### src/rtl/tile_scrambler.sv
// tile_scrambler
//   Move generator for the 3x3 sliding-tile puzzle. After a start it
//   produces num_moves pseudo-random legal moves of the blank. Each move is
//   offered over a valid/ready handshake. The blank position is tracked
//   internally, so a move never leaves the board and never undoes the
//   previous move.
//
// Ports
//   clk, reset          clock; synchronous active-high reset
//   start, num_moves    begin a scramble of num_moves moves (IDLE only)
//   seed_load, seed     reload the LFSR (IDLE only; zero seed -> SEED)
//   move_val, move_rdy  move handshake toward the puzzle core
//   direction           LEFT=00 RIGHT=01 UP=10 DOWN=11 (movement of blank)
//   busy                high while generating or offering
//   done                one-cycle pulse after the final handshake
//   space_row/col       tracked blank position, 0..2
module tile_scrambler #(
    parameter int unsigned NUM_MOVES_W = 8,
    parameter logic [15:0] SEED        = 16'hACE1
) (
    input  logic                   clk,
    input  logic                   reset,
    input  logic                   start,
    input  logic [NUM_MOVES_W-1:0] num_moves,
    input  logic                   seed_load,
    input  logic [15:0]            seed,
    output logic                   move_val,
    input  logic                   move_rdy,
    output logic [1:0]             direction,
    output logic                   busy,
    output logic                   done,
    output logic [1:0]             space_row,
    output logic [1:0]             space_col
);

    localparam logic [1:0] IDLE  = 2'd0;
    localparam logic [1:0] GEN   = 2'd1;
    localparam logic [1:0] OFFER = 2'd2;

    localparam logic [1:0] DIR_LEFT  = 2'b00;
    localparam logic [1:0] DIR_RIGHT = 2'b01;
    localparam logic [1:0] DIR_UP    = 2'b10;
    localparam logic [1:0] DIR_DOWN  = 2'b11;

    logic [1:0]             state;
    logic [15:0]            lfsr;
    logic [15:0]            lfsr_next;
    logic                   prev_valid;
    logic [1:0]             prev_dir;
    logic [1:0]             tries;
    logic [NUM_MOVES_W-1:0] remaining;
    logic [1:0]             candidate;
    logic                   candidate_ok;
    logic [1:0]             fallback;

    // Inverse pairs differ only in bit 0 (LEFT/RIGHT, UP/DOWN).
    function automatic logic move_ok(input logic [1:0] d,
                                     input logic [1:0] row,
                                     input logic [1:0] col,
                                     input logic       pv,
                                     input logic [1:0] pd);
        logic in_bounds;
        case (d)
            DIR_LEFT:  in_bounds = (col != 2'd0);
            DIR_RIGHT: in_bounds = (col < 2'd2);
            DIR_UP:    in_bounds = (row != 2'd0);
            default:   in_bounds = (row < 2'd2);
        endcase
        return in_bounds && !(pv && (d == (pd ^ 2'b01)));
    endfunction

    assign lfsr_next = {1'b0, lfsr[15:1]} ^ (lfsr[0] ? 16'hB400 : 16'h0000);
    assign candidate = lfsr[1:0];

    always_comb begin
        candidate_ok = move_ok(candidate, space_row, space_col, prev_valid, prev_dir);
        // Fixed-priority search used once the random tries are exhausted.
        fallback = DIR_DOWN;
        if (move_ok(DIR_LEFT, space_row, space_col, prev_valid, prev_dir))
            fallback = DIR_LEFT;
        else if (move_ok(DIR_RIGHT, space_row, space_col, prev_valid, prev_dir))
            fallback = DIR_RIGHT;
        else if (move_ok(DIR_UP, space_row, space_col, prev_valid, prev_dir))
            fallback = DIR_UP;
    end

    assign move_val = (state == OFFER);
    assign busy     = (state == GEN) || (state == OFFER);

    always_ff @(posedge clk) begin
        if (reset) begin
            state      <= IDLE;
            lfsr       <= SEED;
            space_row  <= 2'd2;
            space_col  <= 2'd2;
            prev_valid <= 1'b0;
            prev_dir   <= DIR_LEFT;
            tries      <= '0;
            remaining  <= '0;
            direction  <= DIR_LEFT;
            done       <= 1'b0;
        end else begin
            done <= 1'b0;
            case (state)
                IDLE: begin
                    if (seed_load)
                        lfsr <= (seed == 16'h0000) ? SEED : seed;
                    if (start) begin
                        if (num_moves == '0) begin
                            done <= 1'b1;
                        end else begin
                            remaining  <= num_moves;
                            prev_valid <= 1'b0;
                            tries      <= '0;
                            state      <= GEN;
                        end
                    end
                end
                GEN: begin
                    lfsr <= lfsr_next;
                    if (candidate_ok) begin
                        direction <= candidate;
                        state     <= OFFER;
                    end else if (tries != 2'd3) begin
                        tries <= tries + 2'd1;
                    end else begin
                        direction <= fallback;
                        state     <= OFFER;
                    end
                end
                OFFER: begin
                    if (move_rdy) begin
                        case (direction)
                            DIR_LEFT:  space_col <= space_col - 2'd1;
                            DIR_RIGHT: space_col <= space_col + 2'd1;
                            DIR_UP:    space_row <= space_row - 2'd1;
                            default:   space_row <= space_row + 2'd1;
                        endcase
                        prev_valid <= 1'b1;
                        prev_dir   <= direction;
                        remaining  <= remaining - NUM_MOVES_W'(1);
                        tries      <= '0;
                        if (remaining == NUM_MOVES_W'(1)) begin
                            state <= IDLE;
                            done  <= 1'b1;
                        end else begin
                            state <= GEN;
                        end
                    end
                end
                default: state <= IDLE;
            endcase
        end
    end

endmodule

### config.mk
export PLATFORM = ihp-sg13g2
export DESIGN_NAME = tile_scrambler
export DESIGN_NICKNAME = d
export VERILOG_FILES = /design/src/rtl/tile_scrambler.sv
export SDC_FILE = /design/constraint.sdc
export NUM_CORES = 1
export LEC_CHECK = 0
export BUFFER_PORTS_ARGS = -buffer_cell sg13g2_buf_2
export CAP_MARGIN = 20
export CORE_UTILIZATION = 63
export CTS_BUF_LIST = sg13g2_buf_2
export DETAILED_ROUTE_END_ITERATION = 10
export PLACE_DENSITY = 0.95
export SLEW_MARGIN = 20
export SYNTH_ARGS = -nofsm -noshare
export SYNTH_HDL_FRONTEND = slang
export SYNTH_SLANG_ARGS = --single-unit
### constraint.sdc
create_clock -name clk -period 2.2 [get_ports clk]
set_input_delay 0.11 -clock clk [delete_from_list [all_inputs] [get_ports clk]]
set_output_delay 0.11 -clock clk [all_outputs]
set_load 0.05 [all_outputs]
# Yosys cells after proc, flatten, opt, wreduce, memory -nomap -nowiden
# Index checks and enable logic that the tools add are counted.
# Widths: inputs -> output; s select.
[word_totals]
ff_bits = 38
output_inout_bits = 9
elab_cells = 112
input_bits = 29
[op_classes]
add_sub_neg = 6
magnitude_cmp = 2
reduce_logical = 34
n_mux = 38
n_eq_ne = 19
bitwise_logic = 3
[op_table]
columns = ["cell", "n"]
rows = [
  ["$mux 16", 3],
  ["$pmux 16 s2", 1],
  ["$mux 2", 14],
  ["$mux 8", 3],
  ["$logic_not 16->1", 1],
  ["$pmux 8 s2", 1],
  ["$xor 15x16->16", 1],
  ["$ne 2x2->1 const B", 6],
  ["$pmux 2 s3", 2],
  ["$reduce_bool 2->1", 5],
  ["$mux 1", 9],
  ["$eq 8x1->1 const B", 1],
  ["$logic_and 1x1->1", 8],
  ["$logic_not 2->1", 4],
  ["$logic_not 8->1", 1],
  ["$pmux 2 s2", 2],
  ["$reduce_and 4->1", 2],
  ["$sub 8x1->8 const B", 1],
  ["$add 2x1->2 const B", 3],
  ["$eq 2x1->1 const B", 3],
  ["$eq 2x2->1 const B", 3],
  ["$reduce_and 2->1", 3],
  ["$reduce_and 3->1", 2],
  ["$reduce_and 6->1", 1],
  ["other kinds (14)", 22],
]

# Longest topological paths before layout
# Gate-level depths: netlist (run 1).
[depth]
depth_word = 10
mapped_depth = 7
depth_no_buf = 6

# Worst setup path before layout (run 1)
# No wires, ideal clock.
[synth_path]
path_type = "register to register"
start = "register space_col[1]"
end = "register direction[0]"
path_buffers = 1
path_slack_ps = 980
synth_period_minus_slack_ps = 1220
setup_ps = 138
arrival_time_ps = 1082
required_ps = 2062
stages_incl_launch_ff = 7
cell_sequence = "dfrbpq_1 nor2_1 mux4_1 a21o_1 buf_4 a21o_1 a221oi_1"
[synth_between]
elab_chain_len = 6
word_cells_on_any_way = 12
classes_between = "order compare (1); eq/ne (1); mux (5); reduce/logical (5)"
[synth_lines]
columns = ["item", "line", "rtl"]
rows = [
  ["from (decl)", "33", "output logic [1:0] space_col"],
  ["from (signal assigned)", "134", "DIR_LEFT: space_col <= space_col - 2'd1;"],
  ["from (signal assigned)", "135", "DIR_RIGHT: space_col <= space_col + 2'd1;"],
  ["$lt 2x2->1", "65", "DIR_RIGHT: in_bounds = (col < 2'd2);"],
  ["$logic_and 1x1->1", "69", "return in_bounds && !(pv && (d == (pd ^ 2'b01)));"],
  ["$mux 2", "81", "else if (move_ok(DIR_RIGHT, space_row, space_col, prev_valid, prev_dir))"],
  ["$mux 2", "79", "if (move_ok(DIR_LEFT, space_row, space_col, prev_valid, prev_dir))"],
  ["$mux 2", "124", "end else if (tries != 2'd3) begin"],
  ["$mux 2", "121", "if (candidate_ok) begin"],
  ["to (signal assigned)", "122", "direction <= candidate;"],
  ["to (signal assigned)", "127", "direction <= fallback;"],
  ["to (decl)", "29", "output logic [1:0] direction,"],
]
# Several ways; a longest one is shown, not always the timed one. The select of a mux whose other input is x is not followed.
# A chain may end at the register's enable or synchronous reset.

# Worst setup path in the final report (run 1)
[layout_path]
start = "register state[1]"
end = "register remaining[0]"
[layout_between]
elab_chain_len = 3
word_cells_on_any_way = 8
classes_between = "eq/ne (4); mux (1); reduce/logical (3)"
[layout_lines]
columns = ["item", "line", "rtl"]
rows = [
  ["from (decl)", "45", "logic [1:0] state;"],
  ["from (signal assigned)", "92", "state <= IDLE;"],
  ["from (signal assigned)", "115", "state <= GEN;"],
  ["from (signal assigned)", "123", "state <= OFFER;"],
  ["$eq 2x2->1 or $logic_not 2->1 (tied branches)", "104", "case (state)"],
  ["$ne 2x1->1 (no source line) (tied with other cells)", "-", ""],
  ["$reduce_and 4->1 (no source line)", "-", ""],
  ["to (signal assigned)", "112", "remaining <= num_moves;"],
  ["to (signal assigned)", "141", "remaining <= remaining - NUM_MOVES_W'(1);"],
  ["to (decl)", "51", "logic [NUM_MOVES_W-1:0] remaining;"],
]
# Several ways; a longest one is shown, not always the timed one.

==> metrics.md, run 1 <==
| Metric | Value |
|---|---|
| First-pass GRT wire length | 12.9 mm |
| Synth top area cells | dfrbpq_1 (44%), o21ai_1 (6.9%), nand2_1 (5.4%) |
| Power Density | 306 nW/um2 |
| Die X-Extent | 117 um |
| WP depth | 7 |
| Worst Reg-to-Reg Cells | 7 |
| Vias in the first global route | 2171 |
| Filler cells | 314 |
| Skew-Pair Late Insertion Delay | 0.25 ns |
| Post-synth top cells | dfrbpq_1 (38), o21ai_1 (32), nand2_1 (31), nor2_1 (25), a21oi_1 (23) |
| Flops & latches, synth | 38 |
| CTS Sinks | 38 |
| H-tree Lvls | 3 |
| Fmax | 716 MHz |
| Number of vias per cell | 6.02 |
| Total track usage | 8.36% |
| Mapped Cells | 280 |
| VDD IR max | 0.00398 V |
| Largest family of logic cells by synthesized area | simple AND/OR/NAND/NOR gates |
| Tcrit/Tclk final | 63.5% |
| Xor-xnor portion of the synthesized cell area | 3.81% |
| YS warnings | 1 |
| Synth-to-Final Area Change | 14.4% |
| Outcome | complete, no violations |
| Crit path max-delay family | compound AO/OA/AOI/OAI gates |
| Nets | 392 |
| Worst Path Required | 2.29 ns |
| Root Buffer | buf_2 |
| Compound-gate portion of the synthesized area | 18.8% |
| Leakage | 122 nW |
| Max_cap viols | 0 |
| R2R Setup Slk | 0.80 ns |
| CTS tree | done |
| Combinational cell fraction of total power | 15.0% |
| DRT iter0 DRCs | 130 |
| Sw power | 311 uW |
| Top Ports | 38 |
| DRC viols | 0 |
| Routability Congestion | 0.487 |
| Worst setup SP type | register |
| Ratio of cells with drive above 1 in the final layout | 14.6% |
| Setup TNS Final | 0 ns |
| Routed Antenna Nets | 0 |
| Crit-path cells | buf_1, nand2_1, a21oi_1, and2_1, buf_1, o21ai_1, a221oi_1 |
| Rows | 21 |
| Die H | 117 um |
| Drt total wl | 7.93 mm |
| Crit path arrival time | 1.49 ns |
| Pins over their fanout limit | 0 |
| Flop pwr share | 69.4% |
| Die area | 13600 um2 |
| Buffers on Ports | 37 |
| Antenna Cells | 0 |
| Average size of a mapped cell | 15.0 um2 |
| CP most frequent cell | buf_1 |
| Initial antenna violation count | 0 |
| Synth top area share | 44.4% |
| Synthesized area | 4190 um2 |
| Count leader, synth | dfrbpq_1 |
| Slew headroom | 85.6% |
| # Taps | 0 |
| Synth cell types | 35 |
| Final Hold Viols | 0 |
| Mux cell area share after synthesis | 1.82% |
| Total area of sequential cells | 1860 um2 |
| Initial Utilization | 65.1% |
| CTS Buffer Depth | 2 |
| Pre-antenna DRT Iters | 4 |
| Worst Clk Skew | 0.0101 ns |
| Synth Flop Type | dfrbpq_1 |
| CP max-delay cell | dfrbpq_1 |
| Post-CTS Hold Fix Bufs | 0 |
| Gates resized, CTS repair | 0 |
| Clock-pin slew on the worst setup and hold paths | 0.05 ns |
| Area of the multi-input gates | 2010 um2 |
| Total number of vias | 2186 |
| Largest net degree at the start of global routing | 9 |
| Slew @ Worst Pin | 0.361 ns |
| Worst setup EP type | register |
| Core box area | 6440 um2 |
| Max Slew Vio Count | 0 |
| Type of the worst setup path | register to register |
| Final Power | 1.47 mW |
| Largest stage delay, worst path | 0.24 ns |
| Post-CTS setup buffer count | 0 |
| Critical path buffers and inverters | 2 |
| Sw Share | 21.2% |
| Dominant cell type by area after synthesis | dfrbpq_1 |
| WL/cell | 21.8 um |
| Pint | 1.16 mW |
| Post-detail-place hpwl | 6.27 mm |
| Final core utilization | 74.5% |
| Endpoints failing setup | 0 |
| Clock share of power | 15.6% |
| CTS Buf Count | 9 |
| Seq/Total Area, Yosys | 44.4% |
| RSZ-0062 raised after global routing | no |
| Fraction of the mapped netlist area in simple logic gates | 23.6% |
| GRT overflow | 0 |
| WHS Path Cells | 3 |
| Fin crit period | 1.40 ns |
| Crit Path Max Fanout | 8 |
| Min-delay worst type | input port to register |
-- layout by cell type (no fill, tap or decap), types with 2 or more instances in the layout --
cell type,instances
xor2_1,5
nor4_1,10
tiehi,38
inv_2,2
dfrbpq_1,38
nand3_1,7
nor2_1,25
a21o_1,2
a22oi_1,7
inv_1,19
nand2b_2,2
nand4_1,3
and2_1,5
xnor2_1,6
o21ai_1,32
nand2_1,31
nor2b_1,3
nand2_2,2
buf_2,46
a21oi_1,23
buf_1,15
a221oi_1,13
nor3_1,9
nand2b_1,12
-- state kept, by name, indices dropped and copies added, names as in the netlist --
signal      flops
direction       2
done            1
lfsr           16
prev_dir        2
prev_valid      1
remaining       8
space_col       2
space_row       2
state           2
tries           2
-- tightest hold or removal path, cell delays in order --
cell     delay, ns
buf_2         0.06
o21ai_1       0.06
nand2_1       0.04
-- per-layer routing --
metal   global-route usage, %  wire (um)  vias to the layer above
Metal5                      0         15                        -
Metal4                      0        280                        2
Metal3                   12.0       3300                       72
Metal2                   23.0       4330                      979
Metal1                      -          -                     1133
-- power groups by stage --
stage	sequential (mW)	clock [mW]	combinational, mW
final	1.02	0.229	0.220
after global routing	1.02	0.267	0.243
after CTS	1.02	0.237	0.215
after detailed placement	1.03	0	0.214
after global placement	1.03	0	0.209
after floorplan	1.02	0	0.172
-- worst paths after layout --
check / start / endpoint
worst min-delay path: seed[7] / lfsr[7]
worst max register to register: state[1] / remaining[0]
worst min register to register: lfsr[12] / lfsr[12]
worst max-delay path: state[1] / remaining[0]
-- layout make-up --
type	instances	share of cell area [%]
clock buffers	9	1.70
clock inverters	2	0.227
inverters	19	2.23
multi-input cells	205	42.0
flip-flops and latches	38	38.8
tie cells	38	5.75
repair buffers	52	9.27
-- per-stage QoR --
| step | worst slack (ns) | hold slack [ns] | area (um2) | std cells |
|---|---|---|---|---|
| 2_1_floorplan | 0.980 | 0.241 | 4460 | 317 |
| 3_3_place_gp | 0.930 | 0.292 | 4700 | 352 |
| 3_5_place_dp | 0.855 | 0.294 | 4700 | 352 |
| 4_1_cts | 0.811 | 0.0637 | 4800 | 363 |
| 5_1_grt | 0.686 | 0.0409 | 4800 | 363 |
| 6_report | 0.803 | 0.0775 | 4800 | 363 |
-- kinds of logic after synthesis --
group                     after synthesis
other                                   1
buffers and inverters                  36
and+or+nand+nor                       114
muxes                                   3
AOI/OAI and AO/OA                      77
xor gates and xnor gates               11
DFF                                    38
(Power assumes the default switching activity.)
==> run 2: changes to the inputs <==
Settings changed: CORE_UTILIZATION 63 to 59, PLACE_DENSITY 0.95 to 0.93.
Clock period 2.2 ns to 1.4 ns, I/O delays scaled along.
==> run 2 against run 1 <==
Clock power up 62%. Wire length up 1.8%. Sequential cell count unchanged. Final area up 0.79%. First-iteration DRC count up 19%. Global-route usage about the same. Sequential power up 57%. Clock skew up 0.0034 ns. Setup slack worse by 0.64 ns. Sequential share of layout area down 0.31 points. Register-to-register slack worse by 0.64 ns. Largest cell class unchanged.
==> metrics.md, run 2 (same netlist as run 1, synthesis figures left out) <==
| Metric | Value |
|---|---|
| Outcome | complete, no violations |
| RR Startpoint | lfsr[1] |
| Drt total wl | 8.07 mm |
| Rows | 21 |
| WL/cell | 22.0 um |
| CTS Buffer Depth | 2 |
| Worst Setup SP | lfsr[1] |
| Post-detail-place hpwl | 6.40 mm |
| CTS Sinks | 38 |
| Biggest register | lfsr |
| Crit Path Max Fanout | 8 |
| DRC viols | 0 |
| Filler cells | 332 |
| Pre-antenna DRT Iters | 4 |
| H-tree Lvls | 3 |
| Hold Startpoint | seed[6] |
| CTS Buf Count | 9 |
| Slew headroom | 89.4% |
| Max reg flops | 16 |
| Min-delay worst type | input port to register |
| DP Cell Count | 355 |
| Area of the multi-input gates | 2010 um2 |
| Crit path arrival time | 1.35 ns |
| Ratio of cells with drive above 1 in the final layout | 14.4% |
| Routability Congestion | 0.483 |
| Number of vias per cell | 6.09 |
| Worst Clk Skew | 0.0135 ns |
| Root Buffer | buf_2 |
| Initial Utilization | 62.9% |
| Top flop regs | lfsr x16, remaining x8 |
| Leakage | 135 nW |
| Total track usage | 8.33% |
| Synth-to-Final Area Change | 15.3% |
| Die H | 119 um |
| Core box area | 6670 um2 |
| Largest net degree at the start of global routing | 9 |
| Buffers on Ports | 37 |
| Gates resized, CTS repair | 0 |
| Slew @ Worst Pin | 0.265 ns |
| Worst setup SP type | register |
| Routed Antenna Nets | 0 |
| Tcrit/Tclk final | 88.2% |
| Post-CTS setup buffer count | 0 |
| Most frequent cells in the layout | buf_2 (46), dfrbpq_1 (38), tiehi (38) |
| Type of the worst setup path | register to register |
| Pins over their fanout limit | 0 |
| CTS tree | done |
| DRT iter0 DRCs | 155 |
| Die X-Extent | 119 um |
| Final cell count without fillers | 367 |
| Max_cap viols | 0 |
| Total number of vias | 2234 |
| Total area of sequential cells | 1860 um2 |
| Setup TNS Final | 0 ns |
| Fin crit period | 1.24 ns |
| Final Hold Viols | 0 |
| Max Slew Vio Count | 0 |
| VDD IR max | 0.00373 V |
| Power Density | 480 nW/um2 |
| Nets | 396 |
| Placed Area | 4720 um2 |
| Worst setup EP type | register |
| Die area | 14200 um2 |
| Hold Slack | 0.0431 ns |
| Antenna Cells | 0 |
| Commonest non-fill, non-tap cell in the layout | buf_2 |
| Skew-Pair Late Insertion Delay | 0.25 ns |
| Top Ports | 38 |
| Clock-pin slew on the worst setup and hold paths | 0.07 ns |
| # Taps | 0 |
| GRT overflow | 0 |
| Design Area, Final | 4830 um2 |
| RSZ-0062 raised after global routing | no |
| Endpoints failing setup | 0 |
| Vias in the first global route | 2203 |
| Worst Path Required | 1.51 ns |
| Fmax | 810 MHz |
| First-pass GRT wire length | 13.3 mm |
| Initial antenna violation count | 0 |
[run 2: changes by cell type in the layout (fill, tap and decap cells not counted)]
cell / change
buf_1: +3
dlygate4sd3_1: +1
[run 2: where the power goes]
group	switching (mW)	internal (mW)
Sequential	0.0557	1.55
Clock	0.239	0.131
Combinational	0.202	0.145
Total	0.497	1.82
[run 2: per-layer routing]
metal   wire (um)  vias up  GRT usage [%]
Metal3       3350      121           12.2
Metal2       4110      965           22.1
Metal4        582        2          0.300
Metal1          -     1146              -
Metal5         23        -              0
[run 2: layout make-up]
class / count / area share, %
Multi-Input combinational cell: 205 / 41.7
Sequential cell: 38 / 38.5
Timing Repair Buffer: 56 / 9.98
Tie cell: 38 / 5.71
Inverter: 19 / 2.21
Clock buffer: 9 / 1.69
Clock inverter: 2 / 0.225
[run 2: repair_timing]
item | in CTS | in global routing
hold buffers | 0 | 1
endpoints found under the setup margin | 0 | 0
hold endpoints to repair | 0 | 1
[run 2: path summary, 6_finish.rpt]
check	endpoint	cells past startpoint	slack, ns
hold / removal	lfsr[6]	3	0.04
setup / recovery	direction[0]	4	0.16
setup reg to reg	direction[0]	4	0.16
hold reg to reg	remaining[7]	2	0.31
[run 2: worst max-delay path, stage by stage (launching register included)]
cell	delay, ns
dfrbpq_1	0.30
mux4_1	0.27
a21o_1	0.20
a21o_1	0.17
a221oi_1	0.16
[run 2: stage by stage]
step	setup WS, ns	util [%]	power [mW]
after global placement	0.256	70.9	1.95
after floorplan	0.180	-	1.88
after CTS	0.162	72.2	2.32
final	0.165	72.5	2.32
after detailed placement	0.196	70.9	1.96
after global routing	0.0579	72.5	2.43
